### src/rtl/alu_ctrl_pkg.sv
// Shared encodings for the ALU control unit: FSM states, instruction layout, flag bit indices.
package alu_ctrl_pkg;

  localparam logic [1:0] ST_IDLE = 2'd0;
  localparam logic [1:0] ST_EXEC = 2'd1;
  localparam logic [1:0] ST_WB   = 2'd2;

  // Instruction word layout, MSB first: FS, Rd, Ra, Rb, CinSel, CinLit.
  typedef struct packed {
    logic [4:0] fs;
    logic [2:0] rd;
    logic [2:0] ra;
    logic [2:0] rb;
    logic       cin_sel;
    logic       cin_lit;
  } instr_t;

  // Flags are packed as {C, Z, N}.
  localparam int FLAG_C = 2;
  localparam int FLAG_Z = 1;
  localparam int FLAG_N = 0;

endpackage

### src/rtl/alu_flag_reg.sv
// C/Z/N status register; loads Z/N on load, C only when c_load is also set.
// One-cycle update, no backpressure.
module alu_flag_reg
  import alu_ctrl_pkg::*;
(
  input  logic        clk,
  input  logic        rst,
  input  logic        load,
  input  logic        c_load,
  input  logic [15:0] f,
  input  logic        cout,
  output logic [2:0]  flags
);

  always_ff @(posedge clk or posedge rst) begin
    if (rst) begin
      flags <= 3'b000;
    end else if (load) begin
      flags[FLAG_Z] <= (f == 16'h0000);
      flags[FLAG_N] <= f[15];
      if (c_load) begin
        flags[FLAG_C] <= cout;
      end
    end
  end

endmodule

### src/rtl/alu_control_unit.sv
// Sequences one ALU instruction through IDLE -> EXEC -> WB; write-back one cycle after EXEC.
// Accepts a new instruction only in IDLE, so throughput is one per three cycles.
module alu_control_unit
  import alu_ctrl_pkg::*;
(
  input  logic        Clock,
  input  logic        Reset,
  input  logic        InstrValid,
  input  logic [15:0] Instr,
  output logic        InstrReady,
  input  logic [15:0] F,
  input  logic        Cout,
  output logic [4:0]  FS,
  output logic        Cin,
  output logic [2:0]  SelA,
  output logic [2:0]  SelB,
  output logic [2:0]  WrAddr,
  output logic        WrEn,
  output logic [2:0]  Flags,
  output logic [15:0] InstrCount
);

  logic [1:0]  state;
  logic [1:0]  state_nxt;
  instr_t      ir;
  logic [15:0] instr_count;
  logic        accept;
  logic        flag_load;
  logic        flag_c_load;

  assign InstrReady = (state == ST_IDLE);
  assign accept     = InstrValid && InstrReady;

  always_comb begin
    state_nxt = state;
    case (state)
      ST_IDLE: if (accept) state_nxt = ST_EXEC;
      ST_EXEC: state_nxt = ST_WB;
      ST_WB:   state_nxt = ST_IDLE;
      default: state_nxt = ST_IDLE;
    endcase
  end

  always_ff @(posedge Clock or posedge Reset) begin
    if (Reset) begin
      state       <= ST_IDLE;
      ir          <= '0;
      instr_count <= 16'h0000;
    end else begin
      state <= state_nxt;
      if (accept) begin
        ir <= instr_t'(Instr);
      end
      if (state == ST_WB) begin
        instr_count <= instr_count + 16'd1;
      end
    end
  end

  // Flags update at the end of EXEC, so Cin during EXEC sees the previous carry.
  assign flag_load   = (state == ST_EXEC);
  assign flag_c_load = flag_load && ir.fs[4];

  alu_flag_reg u_flag_reg (
    .clk    (Clock),
    .rst    (Reset),
    .load   (flag_load),
    .c_load (flag_c_load),
    .f      (F),
    .cout   (Cout),
    .flags  (Flags)
  );

  assign FS         = ir.fs;
  assign SelA       = ir.ra;
  assign SelB       = ir.rb;
  assign WrAddr     = ir.rd;
  assign Cin        = ir.cin_sel ? Flags[FLAG_C] : ir.cin_lit;
  assign WrEn       = (state == ST_WB);
  assign InstrCount = instr_count;

endmodule

### config.mk
export PLATFORM = asap7
export DESIGN_NAME = alu_control_unit
export DESIGN_NICKNAME = d
export VERILOG_FILES = /design/src/rtl/alu_ctrl_pkg.sv /design/src/rtl/alu_flag_reg.sv /design/src/rtl/alu_control_unit.sv
export SDC_FILE = /design/constraint.sdc
export NUM_CORES = 1
export LEC_CHECK = 0
export ABC_AREA = 1
export BUFFER_PORTS_ARGS = -buffer_cell BUFx2_ASAP7_75t_R
export CAP_MARGIN = 20
export CORE_ASPECT_RATIO = 0.75
export CORE_MARGIN = 2
export CORE_UTILIZATION = 52
export CORNER = BC
export DETAILED_ROUTE_END_ITERATION = 8
export HOLD_SLACK_MARGIN = 10.0
export PLACE_DENSITY = 0.86
export SLEW_MARGIN = 20
export SYNTH_ARGS = -nofsm -noshare
export SYNTH_HDL_FRONTEND = slang
export SYNTH_SLANG_ARGS = --single-unit
### constraint.sdc
# times in ps, capacitances in fF
create_clock -name Clock -period 210 [get_ports Clock]
set_input_delay 42 -clock Clock [delete_from_list [all_inputs] [get_ports Clock]]
set_output_delay 42 -clock Clock [all_outputs]
set_load 1 [all_outputs]
; ---- Word-level counts from Yosys, hierarchy flattened
; Index checks and enable logic that the tools add are counted.
[op_classes]
n_eq_ne = 3
n_addsub = 1
n_mux = 3
n_reduce_logical = 5
[op_table]
columns = operator, count
row1 = $add A16 B1 Y16 const B, 1
row2 = $logic_not A16 Y1, 1
row3 = $pmux W2 S2, 1
row4 = $eq A2 B1 Y1 const B, 1
row5 = $eq A2 B2 Y1 const B, 1
row6 = $logic_and A1 B1 Y1, 2
row7 = $logic_not A2 Y1, 1
row8 = $mux W2, 1
row9 = $ne A2 B1 Y1 const B, 1
row10 = $reduce_and A2 Y1, 1
row11 = $mux W1, 1
[totals]
output_inout_bits = 36
input_bits = 36
ff_bits = 37
word_cells = 22

; ---- Depth between registers and ports, before layout
; Gate-level depths: netlist of run 1.
[logic_depth]
ltp_word = 4
mapped_depth = 7

; ---- Hierarchy
; Synthesis of run 1 repeated with hierarchy kept, for this count alone.
[unflattened]
hier_cells = 224
area_unflattened_um2 = 30.939
[by_module_without_submodules]
columns = mod, cells_each, seq_area_each_um2, area_per_inst_um2, n_inst
row1 = alu_control_unit, 196, 12.889, 27.673, 1
row2 = alu_flag_reg, 28, 1.137, 3.266, 1

; ---- Worst setup path after synthesis of run 1
; OpenSTA, ideal clock, no wires.
[synth_timing]
path_kind = flip-flop to flip-flop
startpoint = register instr_count[2], in the netlist InstrCount[2]
endpoint = register instr_count[14], in the netlist InstrCount[14]
n_path_buf = 0
slack_ps = 48.3
t_arrival_ps = 146.7
stages_incl_launch_ff = 7
setup_ps = 15.0
path_cell_list = DFFASRHQNx1 -> NOR2x1 -> NAND2x2 -> NOR2x2 -> NAND2x2 -> NOR3x1 -> NOR2x2
[synth_between]
elab_chain_cells = 1
[synth_lines]
columns = element, line_no
row1 = "start, declared", alu_control_unit.sv:26  ; logic [15:0] instr_count;
row2 = "start signal, assigned", alu_control_unit.sv:55  ; instr_count <= instr_count + 16'd1;
row3 = $add A16 B1 Y16, alu_control_unit.sv:55
; No other way between the ends.
; A chain may end at the register's enable or synchronous reset.

; ---- Worst setup path in the final report of run 1
[layout_timing]
startpoint = register state[1]
endpoint = output WrEn
[layout_between]
elab_chain_cells = 1
[layout_lines]
columns = element, line_no
row1 = "start, declared", alu_control_unit.sv:23  ; logic [1:0] state;
row2 = "start signal, assigned", alu_control_unit.sv:50  ; state <= state_nxt;
row3 = $eq A2 B2 Y1, alu_control_unit.sv:79  ; assign WrEn = (state == ST_WB);
row4 = "end, declared", alu_control_unit.sv:18  ; output logic WrEn,
; No other way between the ends.

==> metrics.yaml, run 1 <==
finish:
  syn_to_final_growth_pct: 27.0
  ff_latch_area_um2: 14.0
  drive_gt1_share_pct: 34.3
  n_antenna_cell: 0
  postLayoutCellArea_um2: 37.1
  nFillCells: 296
  multi_input_area_um2: 11.9
  nets: 344
worst_setup_path:
  critPathKind: "flop to primary output"
  crit_slowest_cell: "DFFASRHQNx1"
  crit_family: "flip-flops"
  arrival_ps: 147
  end_kind: "primary output"
  startpoint_type: "flop"
  crit_required_ps: 168
  cp_cell_sequence: "NOR2x2, BUFx2"
  slowest_delay_ps: 60
  path_max_fanout: 6
  crit_buf_inv: 1
detailed_routing:
  routed_wl_um: 592
  drt_first_pass_iters: 2
  m3WireLength_um: 250
  m2_length_um: 228
  antenna_left: 0
  vias_per_cell: 5.49
  initialDrtViolationCount: 76
  drc_errors: 0
  avgRoutedWirePerCell_um: 1.67
  dr_wl_m4_um: 73
  vias: 1948
placement:
  placed_area_um2: 36.2
  gp_congestion: 0.539
  dp_hpwl_um: 487
  port_buffers: 71
yosys:
  synth_cell_types: 24
  synth.cell_area_um2: 29.2
  ys_ff_latch: 37
  synthCells: 210
  synth_warnings: 1
  ys_seq_area_share_pct: 48.1
  avgSynthCellArea_um2: 0.139
grt:
  grt_util_all_layers_pct: 5.51
  grt_pass1_vias: 1847
  grt_overflow: 0
  grt_max_degree: 38
  grt_pass1_wl_um: 933
power:
  power_frac_seq_pct: 41.1
  p_leak_nw: 16.6
  combPwrFrac_pct: 35.2
  ir_worst_vdd_mv: 9.02
  p_clk_share_pct: 23.7
  p_per_area_mw_per_mm2: 21500
  power_mw: 0.796
  power_switching_share_pct: 34.0
  p_sw_mw: 0.271
  p_int_mw: 0.525
timing:
  period_minus_slack_ps: 189
  worst_slew_pin_slew_ps: 79.0
  finalMaxSlewViolations: 0
  finalHoldViolations: 0
  slew_headroom_pct: 75.3
  fin_skew_ps: 3.06
  finalCritPeriodShare_pct: 90.1
  fin_tns_setup_ps: 0
  rsz0062_at_grt: "false"
  fmax_ghz: 5.28
  finalSetupViolCount: 0
status:
  status: "completed"
flow_run:
  cap_viol_max_count: 0
clock_tree:
  cts_root_buffer: "BUFx2"
  clk_pin_slew_ps: 25
  cts_setup_buffers: 0
  cts_hold_buf: 0
  cts_resized: 0
  clock_latency_ps: 38
  cts_made_buffers: 5
  htreeDepth: 2
  cts.sinks: 37
  cts_tree: "built"
  clockBufferDepth: 2
die:
  fp.coreArea_um2: 53.3
  rows: 23
  initial_core_util_pct: 54.7
  die_x_um: 12.7
  ios: 72
  die_h_um: 10.5
  dieArea_um2: 133
hold_path:
  hold_class: "input port to flop"
[power by group through the flow]
stage	Sequential (mW)	Combinational (mW)	Clock (mW)
finish	0.327	0.281	0.189
global route	0.331	0.297	0.198
CTS	0.328	0.284	0.191
detailed placement	0.334	0.284	0
global placement	0.333	0.280	0
floorplan	0.329	0.216	0
[state kept, by name (all words and copies together), names as in the netlist]
register / cells
state: 2
FS: 5
ir: 2
SelA: 3
InstrCount: 16
SelB: 3
u_flag_reg.flags: 3
WrAddr: 3
[synthesized netlist by cell type]
cell	n	area share [%]
AND4x1	1	0.35
OR4x1	2	0.70
XOR2x2	6	3.3
OA21x2	3	1.0
DFFASRHQNx1	37	48
BUFx2	15	3.7
OAI21x1	2	0.80
NAND3x1	6	3.3
AO21x1	20	6.0
INVx1	40	6.0
NOR2x1	34	10
NOR2x2	4	2.0
NAND2x2	4	2.0
XOR2x1	3	1.8
NOR3x1	3	1.6
AND3x1	5	1.5
INVx3	1	0.25
INVx4	1	0.30
OR2x2	1	0.30
TIEHIx1	1	0.15
BUFx3	3	0.90
NAND2x1	10	3.0
AND2x2	5	1.5
AOI21x1	3	1.2
[metal layers]
metal	share of wire, %	track usage (%)
M7	0	0
M6	0	0
M5	6.8	2.93
M4	12	2.86
M3	42	9.43
M2	39	12.1
[final timing paths]
kind / start / end / slack [ps] / cells past startpoint
max in group asynchronous: Reset / WrAddr[1] / 171 / 3
min: Instr[5] / SelA[0] / 13 / 2
max reg2reg: InstrCount[2] / InstrCount[14] / 34 / 6
min reg2reg: InstrCount[15] / InstrCount[15] / 42 / 1
min in group asynchronous: Reset / SelA[2] / 18 / 3
max: state[1] / WrEn / 21 / 2
[cells in the final DEF, fill, tap and decap left out, types with 2 or more instances in the layout]
cell / n
NAND3x1: 6
NOR3x1: 3
DFFASRHQNx1: 37
AND3x1: 5
OA21x2: 3
BUFx12: 2
OAI21x1: 2
INVx1: 40
NOR2x2: 4
AOI21x1: 3
XOR2x1: 3
BUFx2: 77
TIEHIx1: 37
NAND2x1: 10
NOR2x1: 34
AND2x2: 5
XOR2x2: 6
OR4x1: 2
NAND2x2: 4
AO21x1: 20
[kinds of logic after synthesis]
| family | Yosys count | synth area share (%) |
|---|---|---|
| xor gates and xnor gates | 9 | 5.09 |
| DFF | 37 | 48.1 |
| and+or+nand+nor | 75 | 26.5 |
| AOI/OAI and AO/OA | 28 | 9.04 |
| buffers and inverters | 60 | 11.2 |
| other | 1 | 0.150 |
[through the flow]
step	setup slack, ps	utilization (%)	cells	hold slack [ps]
6_report	20.7	69.5	355	12.9
3_5_place_dp	39.4	67.8	347	41.5
5_1_grt	15.3	69.5	355	10.7
3_3_place_gp	43.0	67.8	347	42.0
2_1_floorplan	48.3	-	246	40.1
4_1_cts	19.7	69.5	355	12.0
[final cells by class]
cell class	instances	share of cell area, %
sequential	37	37.8
multi-input combinational	112	32.0
timing repair buffer	73	14.6
inverter	42	5.15
tie	37	4.37
tap	46	3.62
clock buffer	8	2.44
Power figures use the tool's default switching activity.
==> inputs of run 2 (changes only) <==
--- a/config.mk
+++ b/config.mk
@@ -13,4 +13,5 @@
 export CORE_UTILIZATION = 52
 export CORNER = BC
+export CTS_CLUSTER_SIZE = 12
 export DETAILED_ROUTE_END_ITERATION = 8
 export HOLD_SLACK_MARGIN = 10.0
==> constraint.sdc (replaced) <==
# times in ps, capacitances in fF
create_clock -name Clock -period 210 [get_ports Clock]
set_input_delay 10.5 -clock Clock [delete_from_list [all_inputs] [get_ports Clock]]
set_output_delay 10.5 -clock Clock [all_outputs]
set_load 1 [all_outputs]
==> run 2 against run 1 <==
Compared with the run above: setup slack improved by 10 ps; die area unchanged; non-clock buffer count up 61; clock skew rose by 0.053 ps; count of clock-buffer cells in the layout is the same; design area grew 12%.
==> metrics.yaml, run 2 (same netlist as run 1, synthesis figures left out) <==
status:
  status: "completed"
detailed_routing:
  top_layer_used: "M5"
  dr_wl_m4_um: 75  # +2.7%
  m3WireLength_um: 289  # +16%
  drc_errors: 0  # unchanged
  vias_per_cell: 5.27  # -4.0%
  m2_length_um: 236  # +3.5%
  vias: 2192  # +13%
  routed_wl_um: 637  # +7.6%
  initialDrtViolationCount: 63  # -17%
  avgRoutedWirePerCell_um: 1.53  # -8.2%
  drt_first_pass_iters: 4  # +2
  antenna_left: 0  # unchanged
placement:
  dp_hpwl_um: 484  # -0.70%
  gp_congestion: 0.540  # about the same
  placed_area_um2: 36.1  # -0.16%
  pre_cts_slack_ps: 39.6  # +0.166 ps
  port_buffers: 71  # unchanged
finish:
  syn_to_final_growth_pct: 42.0
  ff_latch_area_um2: 14.0  # unchanged
  n_antenna_cell: 0  # unchanged
  final_core_util_pct: 77.7  # +8.2 points
  nFillCells: 249  # -16%
  postLayoutCellArea_um2: 41.5  # +12%
  multi_input_area_um2: 11.9  # unchanged
  mostFrequentLayoutCells: "138 x BUFx2, 40 x INVx1, 37 x DFFASRHQNx1, 37 x TIEHIx1, 34 x NOR2x1"
  final_common_cell: "BUFx2"
  nets: 405  # +18%
  largest_reg_flops: 16  # unchanged
  drive_gt1_share_pct: 45.1  # +11 points
die:
  dieArea_um2: 133  # unchanged
  initial_core_util_pct: 54.7  # unchanged
  die_h_um: 10.5  # unchanged
  rows: 23  # unchanged
  fp.coreArea_um2: 53.3  # unchanged
  die_x_um: 12.7  # unchanged
  ios: 72  # unchanged
clock_tree:
  cts_tree: "built"
  cts.sinks: 37  # unchanged
  cts_resized: 0  # unchanged
  htreeDepth: 2  # unchanged
  clockBufferDepth: 2  # unchanged
  clk_pin_slew_ps: 23  # -2 ps
  cts_root_buffer: "BUFx2"
  clock_latency_ps: 38  # about the same
  cts_made_buffers: 5  # unchanged
timing:
  period_minus_slack_ps: 179  # -10.3 ps
  worst_slack_ps: 31.0  # +10.3 ps
  fmax_ghz: 5.59  # +5.7%
  finalCritPeriodShare_pct: 85.3  # -4.9 points
  fin_skew_ps: 3.11  # +0.0533 ps
  slew_headroom_pct: 74.3  # -1.0 points
  finalMaxSlewViolations: 0  # unchanged
  fin_tns_setup_ps: 0  # unchanged
  worst_slew_pin_slew_ps: 82.3  # +3.27 ps
  finalHoldViolations: 0  # unchanged
  rsz0062_at_grt: "false"
  finalSetupViolCount: 0  # unchanged
hold_path:
  hold_depth: 5  # +3
  hold_class: "input port to flop"
  min-delay-start: "Cout"
  hold_path_end: "u_flag_reg.flags[2]"
flow_run:
  cap_viol_max_count: 0  # unchanged
power:
  ir_worst_vdd_mv: 8.97  # -0.48%
  p_int_mw: 0.561  # +6.8%
  power_mw: 0.842  # +5.7%
  combPwrFrac_pct: 38.8  # +3.6 points
  p_clk_share_pct: 22.3  # -1.4 points
  p_per_area_mw_per_mm2: 20300  # -5.5%
  power_switching_share_pct: 33.4  # -0.67 points
  p_sw_mw: 0.281  # +3.6%
  p_leak_nw: 19.3  # +16%
  power_frac_seq_pct: 38.9  # -2.2 points
worst_setup_path:
  crit_required_ps: 245  # +77 ps
  end_kind: "flop"
  worstReg2RegEnd: "WrAddr[2]"
  startpoint_type: "flop"
  arrival_ps: 214  # +67 ps
  path_max_fanout: 33  # +27
  r2r_slack_ps: 31  # -3 ps
  timing.rr.start: "state[1]"
  r2r_cells: 5  # -1
  critPathKind: "flop to flop"
grt:
  grt_pass1_vias: 2166  # +17%
  grt_pass1_wl_um: 1030  # +9.9%
  grt_overflow: 0  # unchanged
  grt_max_degree: 38  # unchanged
  grt_util_all_layers_pct: 5.95  # +0.44 points
run 2: changes by cell type in the layout (fill, tap and decap cells not counted):
cell and delta:
BUFx6f -1, BUFx2 +61, BUFx3 +1
run 2: what timing repair did:
action / CTS / global route
endpoints found under the hold margin: 57 / 0
setup buffers: 0 / 0
hold buffers: 61 / 0
run 2: layout make-up:
class | count | share of cell area (%)
tie cells | 37 | 3.90
multi-input cells | 112 | 28.6
repair buffers | 134 | 23.6
clock buffers | 8 | 2.18
flip-flops and latches | 37 | 33.8
well taps | 46 | 3.24
inverters | 42 | 4.61
run 2: worst max-delay path by stage:
stage	startpoint	end	slack (ps)	depth (start not counted)
2_1_floorplan	InstrCount[2]	InstrCount[14]	48	6
3_3_place_gp	InstrCount[2]	InstrCount[14]	43	6
3_5_place_dp	InstrCount[2]	InstrCount[14]	40	6
4_1_cts	InstrCount[2]	InstrCount[14]	35	6
5_1_grt	state[1]	SelB[0]	26	5
6_report	state[1]	WrAddr[2]	31	5
run 2: per-stage QoR:
step / hold WS [ps] / cells
finish: 17.0 / 416
detailed placement: 25.5 / 347
CTS: 15.8 / 416
global placement: 25.2 / 347
floorplan: 13.4 / 246
global route: 16.3 / 416
run 2: critical path, stage by stage, from the launching register on:
cell and delay [ps]:
DFFASRHQNx1 60, AND3x1 24, BUFx3 35, NOR2x1 15, AO21x1 18, BUFx2 13
run 2: power groups by stage:
| stage | logic (mW) | clock network, mW | registers, mW |
|---|---|---|---|
| global placement | 0.279 | 0 | 0.333 |
| detailed placement | 0.282 | 0 | 0.334 |
| finish | 0.327 | 0.187 | 0.328 |
| floorplan | 0.216 | 0 | 0.329 |
| global route | 0.347 | 0.197 | 0.332 |
| CTS | 0.329 | 0.191 | 0.328 |
run 2: routing by layer:
metal	up-vias	global-route usage, %
M1	893	-
M2	1117	12.3
M3	142	11.6
M4	40	2.71
M5	0	2.56
M6	0	0
M7	-	0
==> inputs of run 3 (changes only) <==
- BUFFER_PORTS_ARGS: -buffer_cell BUFx2_ASAP7_75t_R -> -buffer_cell BUFx4_ASAP7_75t_R
- CELL_PAD_IN_SITES_DETAIL_PLACEMENT: default -> 2
- CELL_PAD_IN_SITES_GLOBAL_PLACEMENT: default -> 2
- CORE_UTILIZATION: 52 -> 33
==> run 3 against run 2 <==
Compared with the run above: first-iteration DRC count fell by 59%; combinational power increased by 16%; global-route usage up 0.16 points; total power up 11%; non-clock buffer count down 7; via count rose by 3.3%; clock skew increased by 0.78 ps; wire length increased by 41%; clock power grew 18%.
==> metrics.yaml, run 3 (same netlist as run 1, synthesis figures left out) <==
finish:
  final_common_cell: "BUFx4"
  nets: 398  # -1.7%
  n_antenna_cell: 0  # unchanged
  final_core_util_pct: 51.5  # -26 points
  final_cells: 421  # +1.2%
  mostFrequentLayoutCells: "76 x BUFx4, 55 x BUFx2, 40 x INVx1, 37 x DFFASRHQNx1, 37 x TIEHIx1"
  syn_to_final_growth_pct: 49.3
  largest_reg_flops: 16  # unchanged
  drive_gt1_share_pct: 44.1  # -1.1 points
worst_setup_path:
  r2r_cells: 6  # +1
  crit_family: "simple AND/OR/NAND/NOR gates"
  r2r_slack_ps: 30  # about the same
  cp_cell_sequence: "NOR2x1, NAND2x2, NOR2x2, NAND2x2, NOR3x1, NOR2x2"
  end_kind: "flop"
  critPathKind: "flop to flop"
  crit_buf_inv: 0  # -2
  crit_required_ps: 239  # -6 ps
  slowest_delay_ps: 53  # -6 ps
  arrival_ps: 209  # -6 ps
  crit_path_start: "InstrCount[2]"
  timing.rr.start: "InstrCount[2]"
  startpoint_type: "flop"
  path_max_fanout: 6  # -82%
  crit_slowest_cell: "DFFASRHQNx1"
  worstReg2RegEnd: "InstrCount[14]"
clock_tree:
  clockBufferDepth: 2  # unchanged
  cts_made_buffers: 5  # unchanged
  clk_pin_slew_ps: 20  # -3 ps
  cts_root_buffer: "BUFx4"
  cts.sinks: 37  # unchanged
  clock_latency_ps: 43  # +5 ps
  htreeDepth: 2  # unchanged
  cts_hold_buf: 53  # -13%
  cts_setup_buffers: 0  # unchanged
  cts_resized: 0  # unchanged
  cts_tree: "built"
placement:
  dp_hpwl_um: 593  # +23%
  gp_congestion: 0.573  # +6.2%
  port_buffers: 71  # unchanged
  dp.cells: 359  # +3.5%
timing:
  finalMaxSlewViolations: 0  # unchanged
  rsz0062_at_grt: "false"
  worst_slew_pin_slew_ps: 87.3  # +4.98 ps
  hold_ws_ps: 8.92  # -8.10 ps
  fin_skew_ps: 3.90  # +0.782 ps
  finalCritPeriodShare_pct: 85.6  # +0.32 points
  fmax_ghz: 5.56  # -0.37%
  period_minus_slack_ps: 180  # +0.669 ps
  finalHoldViolations: 0  # unchanged
  fin_tns_setup_ps: 0  # unchanged
  slew_headroom_pct: 72.7  # -1.6 points
  finalSetupViolCount: 0  # unchanged
die:
  rows: 29  # +26%
  die_x_um: 14.9  # +17%
  die_h_um: 12.1  # +16%
  ios: 72  # unchanged
  dieArea_um2: 180  # +36%
  fp.coreArea_um2: 84.6  # +59%
  initial_core_util_pct: 34.5  # -20 points
detailed_routing:
  avgRoutedWirePerCell_um: 2.13  # +39%
  routed_wl_um: 896  # +41%
  initialDrtViolationCount: 26  # -59%
  drc_errors: 0  # unchanged
  drt_first_pass_iters: 4  # unchanged
  vias_per_cell: 5.38  # +2.1%
  antenna_left: 0  # unchanged
  vias: 2265  # +3.3%
grt:
  grt_util_all_layers_pct: 6.11  # +0.16 points
  grt_overflow: 0  # unchanged
  grt_max_degree: 38  # unchanged
  grt_pass1_vias: 2434  # +12%
  grt_pass1_wl_um: 1370  # +33%
status:
  status: "completed"
power:
  power_mw: 0.931  # +11%
  p_leak_nw: 21.5  # +12%
  ir_worst_vdd_mv: 8.01  # -11%
  p_per_area_mw_per_mm2: 21400  # +5.2%
flow_run:
  cap_viol_max_count: 0  # unchanged
hold_path:
  hold_class: "input port to async pin"
[run 3: worst max-delay path by stage]
| stage | end | cells after the start |
|---|---|---|
| final | InstrCount[14] | 6 |
| after global routing | InstrCount[14] | 6 |
| after CTS | InstrCount[14] | 6 |
| after detailed placement | InstrCount[14] | 6 |
| after global placement | InstrCount[14] | 6 |
| after floorplan | InstrCount[14] | 6 |
[run 3: metrics by stage]
stage	area (µm²)	setup WS [ps]
CTS	43.5	34.3
global route	43.6	24.8
detailed placement	38.6	36.3
finish	43.6	30.3
floorplan	30.8	48.3
global placement	38.6	42.0
[run 3: layout make-up]
class / instances / area, µm²
fillers: 598 / 41.0
flip-flops and latches: 37 / 14.0
multi-input cells: 112 / 11.9
repair buffers: 127 / 11.4
inverters: 42 / 1.91
well taps: 58 / 1.69
tie cells: 37 / 1.62
clock buffers: 8 / 1.05
[run 3: routing by layer]
layer / global-route usage [%] / routed length (µm)
M7: 0 / 0
M6: 0 / 0
M5: 2.43 / 48
M4: 3.15 / 80
M3: 13.9 / 479
M2: 10.0 / 287
[run 3: worst reg2reg max path, stage by stage, from the launching register on]
cell	delay, ps
DFFASRHQNx1	53
NOR2x1	28
NAND2x2	24
NOR2x2	22
NAND2x2	16
NOR3x1	15
NOR2x2	8
[run 3: power by group]
part | switching (mW) | internal [mW] | total (mW)
clock network | 0.0932 | 0.127 | 0.220
logic | 0.159 | 0.219 | 0.378
registers | 0.0507 | 0.282 | 0.332
total | 0.303 | 0.627 | 0.931
